`config.mk`:
```
export PLATFORM = ihp-sg13g2
export DESIGN_NAME = te_packet_serializer
export DESIGN_NICKNAME = d
export VERILOG_FILES = /design/src/rtl/te_packet_serializer.sv
export SDC_FILE = /design/constraint.sdc
export NUM_CORES = 1
export LEC_CHECK = 0
export CAP_MARGIN = 10
export CORE_MARGIN = 20
export CORE_UTILIZATION = 45
export CTS_CLUSTER_DIAMETER = 150
export DETAILED_ROUTE_END_ITERATION = 16
export DONT_BUFFER_PORTS = 1
export PLACE_DENSITY = 0.66
export REMOVE_ABC_BUFFERS = 1
export SLEW_MARGIN = 25
export SYNTH_ARGS = -nofsm -noshare
export SYNTH_HDL_FRONTEND = slang
export SYNTH_SLANG_ARGS = --single-unit
```
`constraint.sdc`:
```
create_clock -name clk_i -period 4.8 [get_ports clk_i]
set_input_delay 1.44 -clock clk_i [delete_from_list [all_inputs] [get_ports clk_i]]
set_output_delay 1.44 -clock clk_i [all_outputs]
set_load 0.1 [all_outputs]
```
`src/rtl/te_packet_serializer.sv`:
```
// Trace packet serializer: buffers complete packets in a small FIFO and streams
// each one out as a header byte followed by its payload bytes over valid/ready.
module te_packet_serializer #(
  parameter int PTYPE_W       = 2,
  parameter int PAYLOAD_BYTES = 16,
  parameter int LEN_W         = 5,
  parameter int FIFO_DEPTH    = 4
) (
  input  logic                       clk_i,
  input  logic                       rst_ni,
  input  logic                       packet_valid_i,
  input  logic [PTYPE_W-1:0]         packet_type_i,
  input  logic [LEN_W-1:0]           packet_length_i,
  input  logic [8*PAYLOAD_BYTES-1:0] packet_payload_i,
  output logic                       packet_ready_o,
  input  logic                       flush_i,
  output logic [7:0]                 data_o,
  output logic                       valid_o,
  input  logic                       ready_i,
  output logic                       last_o,
  output logic                       overflow_o,
  output logic [7:0]                 drop_cnt_o,
  input  logic                       clear_drop_i
);

  localparam int PTR_W = $clog2(FIFO_DEPTH);
  localparam int CNT_W = PTR_W + 1;
  localparam int PAY_W = 8 * PAYLOAD_BYTES;

  typedef enum logic [1:0] {
    IDLE = 2'd0,
    HDR  = 2'd1,
    PAY  = 2'd2
  } state_e;

  function automatic logic [LEN_W-1:0] clamp_len(input logic [LEN_W-1:0] len);
    if (len > LEN_W'(PAYLOAD_BYTES)) begin
      return LEN_W'(PAYLOAD_BYTES);
    end else begin
      return len;
    end
  endfunction

  function automatic logic [7:0] header_byte(input logic [PTYPE_W-1:0] ptype,
                                             input logic [LEN_W-1:0]   len);
    return {ptype[1:0], 1'b0, len[4:0]};
  endfunction

  function automatic logic [7:0] payload_byte(input logic [PAY_W-1:0] payload,
                                              input logic [LEN_W-1:0] idx);
    logic [PAY_W-1:0] shifted;
    shifted = payload >> {idx, 3'b000};
    return shifted[7:0];
  endfunction

  logic [PTYPE_W-1:0] mem_type    [FIFO_DEPTH];
  logic [LEN_W-1:0]   mem_len     [FIFO_DEPTH];
  logic [PAY_W-1:0]   mem_payload [FIFO_DEPTH];

  state_e             state_r;
  logic [LEN_W-1:0]   idx_r;
  logic [CNT_W-1:0]   count_r;
  logic [PTR_W-1:0]   wr_ptr_r;
  logic [PTR_W-1:0]   rd_ptr_r;
  logic [7:0]         data_r;
  logic               valid_r;
  logic               last_r;
  logic               overflow_r;
  logic [7:0]         drop_cnt_r;

  logic               push_s;
  logic               drop_s;
  logic               hs_s;
  logic               pop_s;
  logic               have_next_s;
  logic [PTR_W-1:0]   next_ptr_s;
  logic [LEN_W-1:0]   head_len_s;
  logic [LEN_W-1:0]   in_len_s;
  logic [LEN_W-1:0]   idx_inc_s;

  assign packet_ready_o = (count_r != CNT_W'(FIFO_DEPTH));
  assign push_s      = packet_valid_i && packet_ready_o && !flush_i;
  assign drop_s      = packet_valid_i && !packet_ready_o && !flush_i;
  assign hs_s        = valid_r && ready_i;
  assign next_ptr_s  = rd_ptr_r + PTR_W'(1);
  assign head_len_s  = mem_len[rd_ptr_r];
  assign in_len_s    = clamp_len(packet_length_i);
  assign idx_inc_s   = idx_r + LEN_W'(1);
  // A flush discards everything behind the packet being popped, so it never chains.
  assign have_next_s = !flush_i && (count_r > CNT_W'(1));

  assign data_o     = data_r;
  assign valid_o    = valid_r;
  assign last_o     = last_r;
  assign overflow_o = overflow_r;
  assign drop_cnt_o = drop_cnt_r;

  // Head entry leaves the FIFO on the handshake of its final byte.
  always_comb begin
    pop_s = 1'b0;
    if (hs_s && (state_r == HDR) && (head_len_s == LEN_W'(0))) begin
      pop_s = 1'b1;
    end else if (hs_s && (state_r == PAY) && (idx_r == head_len_s - LEN_W'(1))) begin
      pop_s = 1'b1;
    end else begin
      pop_s = 1'b0;
    end
  end

  // Packet storage write port.
  always_ff @(posedge clk_i) begin
    if (push_s) begin
      mem_type[wr_ptr_r]    <= packet_type_i;
      mem_len[wr_ptr_r]     <= in_len_s;
      mem_payload[wr_ptr_r] <= packet_payload_i;
    end
  end

  // FIFO pointers and occupancy; flush keeps only the entry in flight.
  always_ff @(posedge clk_i or negedge rst_ni) begin
    if (!rst_ni) begin
      count_r  <= CNT_W'(0);
      wr_ptr_r <= PTR_W'(0);
      rd_ptr_r <= PTR_W'(0);
    end else if (flush_i) begin
      if ((state_r == IDLE) || pop_s) begin
        count_r  <= CNT_W'(0);
        rd_ptr_r <= rd_ptr_r + PTR_W'(pop_s);
        wr_ptr_r <= rd_ptr_r + PTR_W'(pop_s);
      end else begin
        count_r  <= CNT_W'(1);
        wr_ptr_r <= next_ptr_s;
      end
    end else begin
      if (push_s) begin
        wr_ptr_r <= wr_ptr_r + PTR_W'(1);
      end
      if (pop_s) begin
        rd_ptr_r <= next_ptr_s;
      end
      case ({push_s, pop_s})
        2'b10:   count_r <= count_r + CNT_W'(1);
        2'b01:   count_r <= count_r - CNT_W'(1);
        default: count_r <= count_r;
      endcase
    end
  end

  // Serializer FSM with registered byte, valid and last outputs.
  always_ff @(posedge clk_i or negedge rst_ni) begin
    if (!rst_ni) begin
      state_r <= IDLE;
      idx_r   <= LEN_W'(0);
      data_r  <= 8'd0;
      valid_r <= 1'b0;
      last_r  <= 1'b0;
    end else if (pop_s) begin
      idx_r <= LEN_W'(0);
      if (have_next_s) begin
        state_r <= HDR;
        data_r  <= header_byte(mem_type[next_ptr_s], mem_len[next_ptr_s]);
        valid_r <= 1'b1;
        last_r  <= (mem_len[next_ptr_s] == LEN_W'(0));
      end else begin
        state_r <= IDLE;
        data_r  <= 8'd0;
        valid_r <= 1'b0;
        last_r  <= 1'b0;
      end
    end else begin
      case (state_r)
        IDLE: begin
          if (!flush_i && (count_r != CNT_W'(0))) begin
            state_r <= HDR;
            data_r  <= header_byte(mem_type[rd_ptr_r], head_len_s);
            valid_r <= 1'b1;
            last_r  <= (head_len_s == LEN_W'(0));
          end else if (push_s) begin
            // Bypass the empty FIFO so the header appears the cycle after the push.
            state_r <= HDR;
            data_r  <= header_byte(packet_type_i, in_len_s);
            valid_r <= 1'b1;
            last_r  <= (in_len_s == LEN_W'(0));
          end
        end
        HDR: begin
          if (hs_s) begin
            state_r <= PAY;
            idx_r   <= LEN_W'(0);
            data_r  <= payload_byte(mem_payload[rd_ptr_r], LEN_W'(0));
            last_r  <= (head_len_s == LEN_W'(1));
          end
        end
        PAY: begin
          if (hs_s) begin
            idx_r  <= idx_inc_s;
            data_r <= payload_byte(mem_payload[rd_ptr_r], idx_inc_s);
            last_r <= (idx_inc_s == head_len_s - LEN_W'(1));
          end
        end
        default: begin
          state_r <= IDLE;
          idx_r   <= LEN_W'(0);
          data_r  <= 8'd0;
          valid_r <= 1'b0;
          last_r  <= 1'b0;
        end
      endcase
    end
  end

  // Drop accounting; clear wins over a same-cycle drop.
  always_ff @(posedge clk_i or negedge rst_ni) begin
    if (!rst_ni) begin
      overflow_r <= 1'b0;
      drop_cnt_r <= 8'd0;
    end else if (clear_drop_i) begin
      overflow_r <= 1'b0;
      drop_cnt_r <= 8'd0;
    end else if (drop_s) begin
      overflow_r <= 1'b1;
      if (drop_cnt_r != 8'd255) begin
        drop_cnt_r <= drop_cnt_r + 8'd1;
      end
    end
  end

endmodule
```
Word level (Yosys, flattened, before mapping)

Memories as Yosys holds them, arrays and structs flattened.
Cells that the tools add are included.
W data, S select, Z words.

Bits in latches: 0
Register bits after elaboration: 33
Bits of input ports: 141
Memory bits (read-only): 0
Memory bits (writable): 540
Memories: 3
Output and inout bits: 20

Divide/modulo/power cells: 0
Bitwise operators: 0
Equal/unequal tests: 16
$lt $le $gt $ge: 2
Multipliers: 0
Multiplexer cells: 48
Add/sub/neg operators: 8
Reductions and logical operators: 31
Shift operators: 1

Memories:

| memory      | depth | width | rd ports | clocked after memory_dff | wr ports | RTL line | source |
|---|---|---|---|---|---|---|---|
| mem_payload | 4     | 128   | 1        | 0                        | 1        | 58       | `logic [PAY_W-1:0] mem_payload [FIFO_DEPTH];` |
| mem_len     | 4     | 5     | 2        | 0                        | 1        | 57       | `logic [LEN_W-1:0] mem_len [FIFO_DEPTH];` |
| mem_type    | 4     | 2     | 2        | 0                        | 1        | 56       | `logic [PTYPE_W-1:0] mem_type [FIFO_DEPTH];` |

Operators with widths:

| cell                  | number |
|---|---|
| $shr A128 B8 Y8       | 1 |
| $mux W8               | 9 |
| $pmux W8 S3           | 1 |
| $mux W2               | 10 |
| $mux W5               | 4 |
| $mux W1               | 18 |
| $logic_not A5 Y1      | 3 |
| $pmux W5 S3           | 1 |
| $logic_and A1 B1 Y1   | 11 |
| $eq A5 B5 Y1          | 2 |
| $ne A3 B3 Y1 const B  | 3 |
| $reduce_and A3 Y1     | 3 |
| $add A8 B1 Y8 const B | 1 |
| $ne A8 B8 Y1 const B  | 1 |
| $reduce_bool A2 Y1    | 4 |
| $pmux W2 S3           | 1 |
| $pmux W3 S2           | 1 |
| $reduce_and A2 Y1     | 3 |
| $reduce_bool A3 Y1    | 2 |
| $add A5 B1 Y5 const B | 1 |
| $eq A5 B1 Y1 const B  | 1 |
| $gt A5 B5 Y1 const B  | 1 |
| $sub A5 B1 Y5 const B | 1 |
| $add A2 B1 Y2 const B | 2 |
| 16 further kinds      | 21 |

Depth between registers and ports, before layout

Gate-level depths: netlist (run 1).
An unclocked memory read counts as a cell.

Word-level depth: 9
Mapped depth: 13
Mapped depth without buffers: 7

Worst setup path after synthesis (run 1)

OpenSTA, ideal clock, no wires.

Kind: input to register
From: in flush_i
To: reg drop_cnt_r[5] (netlist: drop_cnt_o[5])
Slack: 2248 ps
Required time: 4676 ps
Library setup time: 124 ps
Stages on the path: 8
Arrival: 2428 ps
Cells stage by stage: buf_1 buf_2 or4_1 a21oi_1 nor2b_1 nand3_1 xor2_1 nor2_1

Longest elaborated chain between the ends: 4

RTL lines:

| what                         | RTL line | source |
|---|---|---|
| from (decl)                  | 16       | `input logic flush_i,` |
| $logic_not A1 Y1             | 83       | `assign drop_s = packet_valid_i && !packet_ready_o && !flush_i;` |
| $logic_and A1 B1 Y1          | 83       |  |
| $reduce_bool A2 Y1 (no line) | -        |  |
| $reduce_and A2 Y1 (no line)  | -        |  |
| to (signal assigned)         | 223      | `drop_cnt_r <= drop_cnt_r + 8'd1;` |
| to (decl)                    | 69       | `logic [7:0] drop_cnt_r;` |

No other way between the ends.
A chain may end at the register's enable or synchronous reset.

Worst setup path in the final report (run 1)

From: in packet_valid_i
To: mem mem_payload[0][112] (netlist name)

Longest elaborated chain between the ends: 4

RTL lines:

| what                              | RTL line | source |
|---|---|---|
| from (decl)                       | 11       | `input logic packet_valid_i,` |
| $logic_and A1 B1 Y1 (2 in series) | 82       | `assign push_s = packet_valid_i && packet_ready_o && !flush_i;` |
| $mux W1                           | 112      | `if (push_s) begin` |
| $mux W1 (implied by the code)     | 115      | `mem_payload[wr_ptr_r] <= packet_payload_i;` |
| to (decl)                         | 58       |  |

No other way between the ends.

==> reports/summary.md, run 1 <==
### Clock network
* **maximum level of the CTS H-tree** 4
* **post-cts repair resize count** 0
* **number of setup buffers added after CTS** 0
* **total of hold buffers inserted after clock tree synthesis** 0
* **Num CTS Buffers** 89
* **Clk Latency, worst-skew pair** 0.34 ns
* **number of buffers on the longest clock path** 3
* **TritonCTS clock tree** built
* **root buf cell** sg13g2_buf_16
* **clock slew seen by the registers of the worst setup and hold paths** 0.02 ns
* **number of sinks driven by the clock tree** 573

### STA
* **# setup viols final** 0
* **unrepaired setup endpoints after global routing** no
* **final clock skew** 0.00988 ns
* **number of max-slew violations in the final report** 0
* **crit path setup slack, layout** 1.76 ns
* **relative max-transition margin** 0.699
* **post-route worst hold slack** 0.298 ns
* **Fin Setup TNS** 0 ns
* **number of hold-slack violations in the final timing report** 0
* **max-fanout violation count** 1
* **share of the clock period used by the worst path after layout** 0.633
* **max frequency** 0.329 GHz
* **slew at the pin with the worst max-slew slack** 0.756 ns
* **post-layout minimum cycle time** 3.04 ns

### Global routing
* **Tot GR Track Use** 0.0854
* **wire length of the first global-routing pass** 136000 um
* **vias in the first global route** 17273
* **total global routing overflow** 0
* **maximum number of pins on one net before global-route repair** 34
* **number of antenna violations at the first check in global routing** 0

### Route
* **1st-pass router iterations** 4
* **Metal2 WL** 46900 um
* **routed length on Metal3** 42900 um
* **antenna-violating nets left** 0
* **drt drc** 0
* **total number of vias** 15641
* **sum of routed wire length over all layers** 91000 um
* **count of routing violations after the opening detailed-route iteration** 798
* **drt wl/cell** 37.0 um
* **routed length on Metal4** 1170 um
* **drt via density** 6.35

### Job
* **max_cap viols** 0

### Critical path
* **Worst setup SP type** input pin
* **Reg2Reg Setup Slack** 1.78 ns
* **required time at the worst-slack endpoint** 5.01 ns
* **largest driver fanout on the critical path** 8
* **capturing element of the worst setup path** mem_payload[0][112]
* **startpoint-to-endpoint class of the critical path** input pin to flop
* **capturing element type of the critical path** flop
* **FF-to-FF Start** rd_ptr_r[1]
* **destination of the worst register-to-register timing path** data_o[0]
* **number of cells on the worst reg-to-reg path** 11
* **launch point of the worst path** packet_valid_i
* **Arr. time, crit path** 3.25 ns

### Floorplanning
* **Initial Utilization** 0.456
* **die span in y** 373 um
* **tap cell count** 0
* **total I/O pin count** 161
* **total die area** 139000 um2
* **Floorplan Core Area** 109000 um2
* **number of core rows** 87
* **overall die width** 373 um

### Final layout
* **final design utilization** 0.526
* **final cell count without fillers** 2462
* **share of cells above drive strength 1** 0.0483
* **ant diodes** 0
* **final layout net count** 2596
* **Syn-to-layout area delta** 15.4%
* **leading cell types in the layout, fill and taps excluded** sg13g2_dfrbpq_1 (573), sg13g2_mux2_1 (549), sg13g2_tiehi (540), sg13g2_mux4_1 (170), sg13g2_buf_1 (162)
* **most common cell after layout, fill and taps aside** sg13g2_dfrbpq_1

### Place
* **detailed placer's ending HPWL** 68900 um
* **I/O Buffers** 0
* **final RePlAce weighted congestion** 0.493
* **setup slack after placement** 1.36 ns
* **number of cells in the design after placement** 2364

### Power
* **power per cell area** 249 nW/um2
* **Max IR drop VDD** 3.92 mV
* **cell leakage power** 3660 nW

### Min path
* **path category of the worst min-delay check** flop to flop

### Yosys
* **sequential cell area fraction in the yosys report** 0.563
* **number of flip-flops and latches in the synthesized netlist** 573
* **synthesized area divided by synthesized cell count** 27.5 um2
* **warnings from Yosys** 1
* **Post-Syn Area** 49900 um2
* **instance count of the mapped netlist** 1813
* **count of distinct cell types in the synthesized netlist** 38

### Outcome
* **status** finished, violations left
* **violations in the final reports** max-fanout violations

==> power by group <==
group          internal (W)  switching (W)
sequential          0.00802       0.000421
combinational      0.000986       0.000465
clock               0.00295        0.00146
==> logic make-up after synthesis <==
group / Yosys count / share of synthesized area
other cells: 1 / 0.000145
mux: 719 / 0.330
simple gates: 206 / 0.0384
xor+xnor: 19 / 0.00553
compound gates: 109 / 0.0221
buf+inv: 186 / 0.0417
flops: 573 / 0.563
==> cells in the mapped netlist, drive strengths merged <==
cell      n  area share
a21o      8      0.0021
and3      8      0.0020
a22oi     7      0.0015
nor2     27      0.0040
a21oi    41      0.0076
or3       9      0.0023
nor3     18      0.0036
nand3    13      0.0024
a221oi   12      0.0035
nor4     11      0.0028
tiehi     1     0.00015
and4      3     0.00087
xor2      5      0.0015
nand3b    7      0.0018
nand2    55      0.0081
buf     163       0.039
inv      23      0.0025
mux4    170        0.13
or2       2     0.00036
nand2b   19      0.0035
mux2    549        0.20
or4       2     0.00058
dfrbpq  573        0.56
and2     15      0.0027
xnor2    14      0.0041
nand4     9      0.0020
nor2b     8      0.0015
o21ai    41      0.0075
==> layer usage <==
metal / GRT usage / up-vias / part of all wire
Metal3: 0.147 / 186 / 0.47
Metal5: 0 / - / 0.00012
Metal1: - / 8125 / -
Metal2: 0.199 / 7326 / 0.52
Metal4: 0.000637 / 4 / 0.013
==> stage by stage <==
stage	total power (W)	area (um2)
after CTS	0.0144	57600
after floorplan	0.00966	51800
final	0.0143	57600
after global placement	0.00988	53100
after detailed placement	0.00994	53100
after global routing	0.0148	57600
==> worst max-delay path, cell delays in order <==
cell and delay (ns):
sg13g2_o21ai_1 0.12, sg13g2_nor3_2 0.18, sg13g2_nor2b_1 0.60, sg13g2_buf_2 0.28
sg13g2_buf_2 0.18, sg13g2_buf_1 0.24, sg13g2_mux2_1 0.21
==> state kept, by name, indices dropped and copies added (netlist names), 3 cells and up <==
| signal | flops |
|---|---|
| idx_r | 5 |
| mem_len | 20 |
| drop_cnt_o | 8 |
| mem_type | 8 |
| data_o | 8 |
| mem_payload | 512 |
| count_r | 3 |
==> worst min path at each step <==
| stage | from | end | slack, ns | depth (start not counted) |
|---|---|---|---|---|
| final | mem_len[1][2] | mem_len[1][2] | 0.30 | 2 |
| after global routing | mem_len[1][2] | mem_len[1][2] | 0.31 | 2 |
| after CTS | mem_len[1][2] | mem_len[1][2] | 0.30 | 2 |
| after detailed placement | mem_len[1][3] | mem_len[1][3] | 0.29 | 2 |
| after global placement | mem_len[1][2] | mem_len[1][2] | 0.28 | 2 |
| after floorplan | mem_len[1][0] | mem_len[1][0] | 0.27 | 2 |
==> cell type report <==
class	instances	area (um2)
tie	540	3920
multi-input combinational	1053	19700
inverter	23	125
sequential	573	28100
timing repair buffer	175	1290
fill	5528	51800
clock buffer	98	4420
(Power assumes the default switching activity.)
==> run 2: changes to the inputs <==
==> constraint.sdc (replaced) <==
create_clock -name clk_i -period 2.9 [get_ports clk_i]
set_input_delay 0.87 -clock clk_i [delete_from_list [all_inputs] [get_ports clk_i]]
set_output_delay 0.87 -clock clk_i [all_outputs]
set_load 0.1 [all_outputs]
==> run 2 against run 1 <==
  * The flow still finishes with violations (max-fanout violations)
  * Clock-buffer cell count unchanged
  * Total power increased by 65%
  * Die area unchanged
  * Clock power increased by 65%
  * Clock skew decreased by 0.0023 ns
  * Worst setup slack got worse by 1.3 ns
  * Routed wire length increased by 0.68%
  * Utilization increased by 0.20 points
  * Worst hold slack got worse by 0.0041 ns
  * Non-clock buffer count increased by 18
  * Flip-flop and latch count unchanged
  * Critical endpoint is now data_o[5]
  * Largest cell class unchanged
  * Highest routed layer unchanged
==> reports/summary.md, run 2 (synthesized netlist as in run 1, its figures left out) <==
### Global routing
* **vias in the first global route** 17332
* **total global routing overflow** 0
* **Tot GR Track Use** 0.0859
* **wire length of the first global-routing pass** 136000 um
* **number of antenna violations at the first check in global routing** 0
* **maximum number of pins on one net before global-route repair** 34

### STA
* **slew at the pin with the worst max-slew slack** 0.731 ns
* **relative max-transition margin** 0.708
* **number of max-slew violations in the final report** 0
* **share of the clock period used by the worst path after layout** 0.855
* **max-fanout violation count** 1
* **Fin Setup TNS** 0 ns
* **# setup viols final** 0
* **max frequency** 0.404 GHz
* **number of hold-slack violations in the final timing report** 0
* **post-layout minimum cycle time** 2.48 ns
* **unrepaired setup endpoints after global routing** no
* **final clock skew** 0.00759 ns

### Place
* **I/O Buffers** 0
* **detailed placer's ending HPWL** 70500 um
* **final RePlAce weighted congestion** 0.507
* **Placement Cell Area** 53400 um2
* **number of cells in the design after placement** 2382

### Critical path
* **startpoint-to-endpoint class of the critical path** flop to flop
* **Worst setup SP type** flop
* **capturing element type of the critical path** flop
* **FF-to-FF Start** rd_ptr_r[0]
* **Arr. time, crit path** 2.68 ns
* **required time at the worst-slack endpoint** 3.10 ns
* **number of cells on the worst reg-to-reg path** 8
* **destination of the worst register-to-register timing path** data_o[5]
* **Reg2Reg Setup Slack** 0.42 ns
* **largest driver fanout on the critical path** 8

### Floorplanning
* **total die area** 139000 um2
* **overall die width** 373 um
* **Initial Utilization** 0.456
* **die span in y** 373 um
* **total I/O pin count** 161
* **tap cell count** 0
* **Floorplan Core Area** 109000 um2
* **number of core rows** 87

### Min path
* **worst-case hold path end point** mem_len[1][1]
* **worst hold start** mem_len[1][1]
* **path category of the worst min-delay check** flop to flop
* **cell depth of the worst hold path** 2

### Final layout
* **leading cell types in the layout, fill and taps excluded** sg13g2_dfrbpq_1 (573), sg13g2_mux2_1 (549), sg13g2_tiehi (540), sg13g2_mux4_1 (170), sg13g2_buf_1 (162)
* **FF/Latch Area** 28100 um2
* **largest registers** mem_payload: 512 flops, mem_len: 20 flops
* **Syn-to-layout area delta** 15.8%
* **register with the most flip-flops** mem_payload
* **final layout net count** 2614
* **max FFs per register** 512
* **share of cells above drive strength 1** 0.0552
* **final cell area excluding filler cells** 57800 um2
* **most common cell after layout, fill and taps aside** sg13g2_dfrbpq_1
* **ant diodes** 0
* **multi-input combinational cell area** 19700 um2
* **final cell count without fillers** 2480
* **fill cell count** 5542

### Route
* **drt drc** 0
* **antenna-violating nets left** 0
* **total number of vias** 15721
* **drt via density** 6.34
* **1st-pass router iterations** 4
* **sum of routed wire length over all layers** 91700 um
* **drt wl/cell** 37.0 um
* **count of routing violations after the opening detailed-route iteration** 670

### Clock network
* **clock slew seen by the registers of the worst setup and hold paths** 0.02 ns
* **post-cts repair resize count** 0
* **maximum level of the CTS H-tree** 4
* **Num CTS Buffers** 89
* **total of hold buffers inserted after clock tree synthesis** 0
* **TritonCTS clock tree** built
* **number of sinks driven by the clock tree** 573
* **root buf cell** sg13g2_buf_16
* **number of buffers on the longest clock path** 3
* **number of setup buffers added after CTS** 0
* **Clk Latency, worst-skew pair** 0.34 ns

### Power
* **power per cell area** 409 nW/um2
* **Max IR drop VDD** 3.51 mV
* **cell leakage power** 3640 nW

### Outcome
* **violations in the final reports** max-fanout violations
* **status** finished, violations left

### Job
* **max_cap viols** 0

[run 2: changes by cell type in the layout (fill, tap and decap cells not counted)]
cell and delta:
sg13g2_buf_2 +11, sg13g2_buf_4 +5, sg13g2_buf_8 +2
[run 2: worst max path at each step]
stage                      startpoint   endpoint  cells past startpoint
final                     rd_ptr_r[0]  data_o[5]                      8
after global routing      rd_ptr_r[0]  data_o[7]                      9
after CTS                 rd_ptr_r[0]  data_o[3]                     10
after detailed placement  rd_ptr_r[0]  data_o[3]                     10
after global placement    rd_ptr_r[0]  data_o[5]                     10
after floorplan           rd_ptr_r[0]  data_o[4]                      7
[run 2: layout make-up]
type / instances / area share
flip-flops and latches: 573 / 0.486
repair buffers: 193 / 0.0262
tie cells: 540 / 0.0678
multi-input cells: 1053 / 0.341
inverters: 23 / 0.00217
clock buffers: 98 / 0.0766
[run 2: layer usage]
metal / vias to the layer above / routed length, um / global-route usage
Metal1: 8167 / - / -
Metal4: 2 / 1810 / 0.00231
Metal2: 7338 / 47100 / 0.200
Metal3: 214 / 42700 / 0.146
Metal5: - / 44 / 0
[run 2: worst max-delay path: stages, from the launching register on]
cell and delay, ns:
sg13g2_dfrbpq_1 0.36, sg13g2_buf_2 0.24, sg13g2_mux4_1 0.33, sg13g2_buf_1 0.15, sg13g2_nand4_1 0.07, sg13g2_nand4_1 0.33
sg13g2_a21oi_1 0.50, sg13g2_nand2_1 0.24, sg13g2_o21ai_1 0.12
[run 2: power breakdown]
part	internal [W]	switching (W)	total, W
sequential	0.0133	0.000708	0.0140
clock	0.00488	0.00239	0.00727
combinational	0.00164	0.000751	0.00239
[run 2: per-stage QoR]
| stage | util | worst slack [ns] | hold slack, ns | power [W] |
|---|---|---|---|---|
| 2_1_floorplan | - | -3.35 | 0.272 | 0.0160 |
| 3_3_place_gp | 0.488 | 0.457 | 0.284 | 0.0164 |
| 3_5_place_dp | 0.488 | 0.435 | 0.291 | 0.0165 |
| 4_1_cts | 0.528 | 0.425 | 0.298 | 0.0238 |
| 5_1_grt | 0.528 | 0.288 | 0.309 | 0.0244 |
| 6_report | 0.528 | 0.422 | 0.294 | 0.0236 |
==> run 3: changes to the inputs <==
--- a/config.mk
+++ b/config.mk
@@ -6,13 +6,14 @@
 export NUM_CORES = 1
 export LEC_CHECK = 0
 export CAP_MARGIN = 10
-export CORE_MARGIN = 20
 export CORE_UTILIZATION = 45
 export CTS_CLUSTER_DIAMETER = 150
 export DETAILED_ROUTE_END_ITERATION = 16
 export DONT_BUFFER_PORTS = 1
 export PLACE_DENSITY = 0.66
+export RECOVER_POWER = 100
 export REMOVE_ABC_BUFFERS = 1
+export SETUP_SLACK_MARGIN = 0.02
 export SLEW_MARGIN = 25
 export SYNTH_ARGS = -nofsm -noshare
 export SYNTH_HDL_FRONTEND = slang
==> run 3 against run 2 <==
  * The flow still finishes with violations (max-fanout violations)
  * Cell area fell by 0.17%
  * Critical path depth up 2
  * Clock skew is 0.013 ns higher
  * Flip-flop and latch count unchanged
  * Largest cell class unchanged
  * Critical endpoint is now count_r[1]
  * Largest power group unchanged
  * Register-to-register slack lost 0.05 ns
==> reports/summary.md, run 3 (synthesized netlist as in run 1, its figures left out) <==
### Outcome
* **status** finished, violations left
* **violations in the final reports** max-fanout violations

### Clock network
* **number of buffers on the longest clock path** 3
* **root buf cell** sg13g2_buf_16
* **maximum level of the CTS H-tree** 4
* **number of setup buffers added after CTS** 0
* **total of hold buffers inserted after clock tree synthesis** 0
* **number of sinks driven by the clock tree** 573
* **Clk Latency, worst-skew pair** 0.34 ns
* **clock slew seen by the registers of the worst setup and hold paths** 0.03 ns
* **TritonCTS clock tree** built
* **Num CTS Buffers** 89
* **post-cts repair resize count** 0

### Place
* **setup slack after placement** 0.520 ns
* **I/O Buffers** 0
* **Placement Cell Area** 53500 um2
* **detailed placer's ending HPWL** 71000 um
* **final RePlAce weighted congestion** 0.500
* **number of cells in the design after placement** 2380

### Route
* **drt drc** 0
* **drt via density** 6.33
* **Metal2 WL** 47000 um
* **total number of vias** 15689
* **drt wl/cell** 37.5 um
* **count of routing violations after the opening detailed-route iteration** 732
* **routed length on Metal4** 1370 um
* **max layer used** Metal5
* **routed length on Metal3** 44500 um
* **antenna-violating nets left** 0
* **sum of routed wire length over all layers** 93000 um
* **1st-pass router iterations** 5

### Final layout
* **fill cell count** 5541
* **final cell area excluding filler cells** 57700 um2
* **ant diodes** 0
* **leading cell types in the layout, fill and taps excluded** sg13g2_dfrbpq_1 (573), sg13g2_mux2_1 (549), sg13g2_tiehi (540), sg13g2_buf_1 (174), sg13g2_mux4_1 (170)
* **Syn-to-layout area delta** 15.6%
* **share of cells above drive strength 1** 0.0472
* **final layout net count** 2612
* **most common cell after layout, fill and taps aside** sg13g2_dfrbpq_1
* **register with the most flip-flops** mem_payload
* **max FFs per register** 512
* **largest registers** mem_payload: 512 flops, mem_len: 20 flops
* **final cell count without fillers** 2478

### Global routing
* **number of antenna violations at the first check in global routing** 0
* **vias in the first global route** 17363
* **total global routing overflow** 0
* **wire length of the first global-routing pass** 139000 um
* **maximum number of pins on one net before global-route repair** 34
* **Tot GR Track Use** 0.0890

### Floorplanning
* **overall die width** 368 um
* **total I/O pin count** 161
* **number of core rows** 87
* **total die area** 135000 um2
* **tap cell count** 0
* **Initial Utilization** 0.456
* **Floorplan Core Area** 109000 um2
* **die span in y** 368 um

### STA
* **number of max-slew violations in the final report** 0
* **max-fanout violation count** 1
* **# setup viols final** 0
* **final clock skew** 0.0205 ns
* **slew at the pin with the worst max-slew slack** 0.654 ns
* **relative max-transition margin** 0.739
* **post-layout minimum cycle time** 2.52 ns
* **Fin Setup TNS** 0 ns
* **number of hold-slack violations in the final timing report** 0
* **crit path setup slack, layout** 0.376 ns
* **max frequency** 0.396 GHz
* **unrepaired setup endpoints after global routing** no
* **share of the clock period used by the worst path after layout** 0.870

### Critical path
* **required time at the worst-slack endpoint** 3.13 ns
* **startpoint-to-endpoint class of the critical path** flop to flop
* **capturing element type of the critical path** flop
* **Worst setup SP type** flop
* **Arr. time, crit path** 2.75 ns
* **Reg2Reg Setup Slack** 0.38 ns
* **largest driver fanout on the critical path** 8

### Power
* **cell leakage power** 3650 nW
* **Power, Total** 0.0237 W
* **Max IR drop VDD** 9.03 mV
* **power per cell area** 410 nW/um2

### Job
* **max_cap viols** 0

### Min path
* **path category of the worst min-delay check** flop to flop

## run 3: cell count changes in the layout (fill, tap and decap cells not counted), sizes merged
cell  previous run  this run
buf            291       289
## run 3: where the power goes
part / internal [W] / switching (W)
Clock: 0.00488 / 0.00240
Combinational: 0.00163 / 0.000760
Sequential: 0.0133 / 0.000710
## run 3: critical path, stage by stage, from the launching register on
cell and delay (ns):
sg13g2_dfrbpq_1 0.34, sg13g2_buf_1 0.26, sg13g2_mux4_1 0.36, sg13g2_buf_1 0.14
sg13g2_nor3_1 0.23, sg13g2_and3_1 0.21, sg13g2_and2_1 0.11, sg13g2_a21o_1 0.16
sg13g2_buf_1 0.28, sg13g2_mux2_1 0.22, sg13g2_a21o_1 0.10
## run 3: metal layers
| metal | GRT usage | vias up |
|---|---|---|
| Metal5 | 0 | - |
| Metal1 | - | 8180 |
| Metal2 | 0.204 | 7295 |
| Metal3 | 0.155 | 205 |
| Metal4 | 0.00114 | 9 |
## run 3: layout make-up
cell class / count / area (um2) / share of cell area
inverters: 23 / 125 / 0.00217
flip-flops and latches: 573 / 28100 / 0.487
repair buffers: 191 / 1450 / 0.0252
clock buffers: 98 / 4420 / 0.0767
multi-input cells: 1053 / 19700 / 0.341
tie cells: 540 / 3920 / 0.0679
## run 3: final timing paths
check / cells after the start / to / from
max: 10 / count_r[1] / rd_ptr_r[0]
min: 2 / mem_len[0][0] / mem_len[0][0]
max reg2reg: 10 / count_r[1] / rd_ptr_r[0]
min reg2reg: 2 / mem_len[0][0] / mem_len[0][0]
max in group asynchronous: 0 / idx_r[3] / rst_ni
min in group asynchronous: 0 / drop_cnt_o[2] / rst_ni
## run 3: metrics by stage
stage | hold slack (ns) | util
global route | 0.319 | 0.527
detailed placement | 0.294 | 0.489
finish | 0.299 | 0.527
CTS | 0.301 | 0.529
global placement | 0.288 | 0.489
floorplan | 0.272 | -
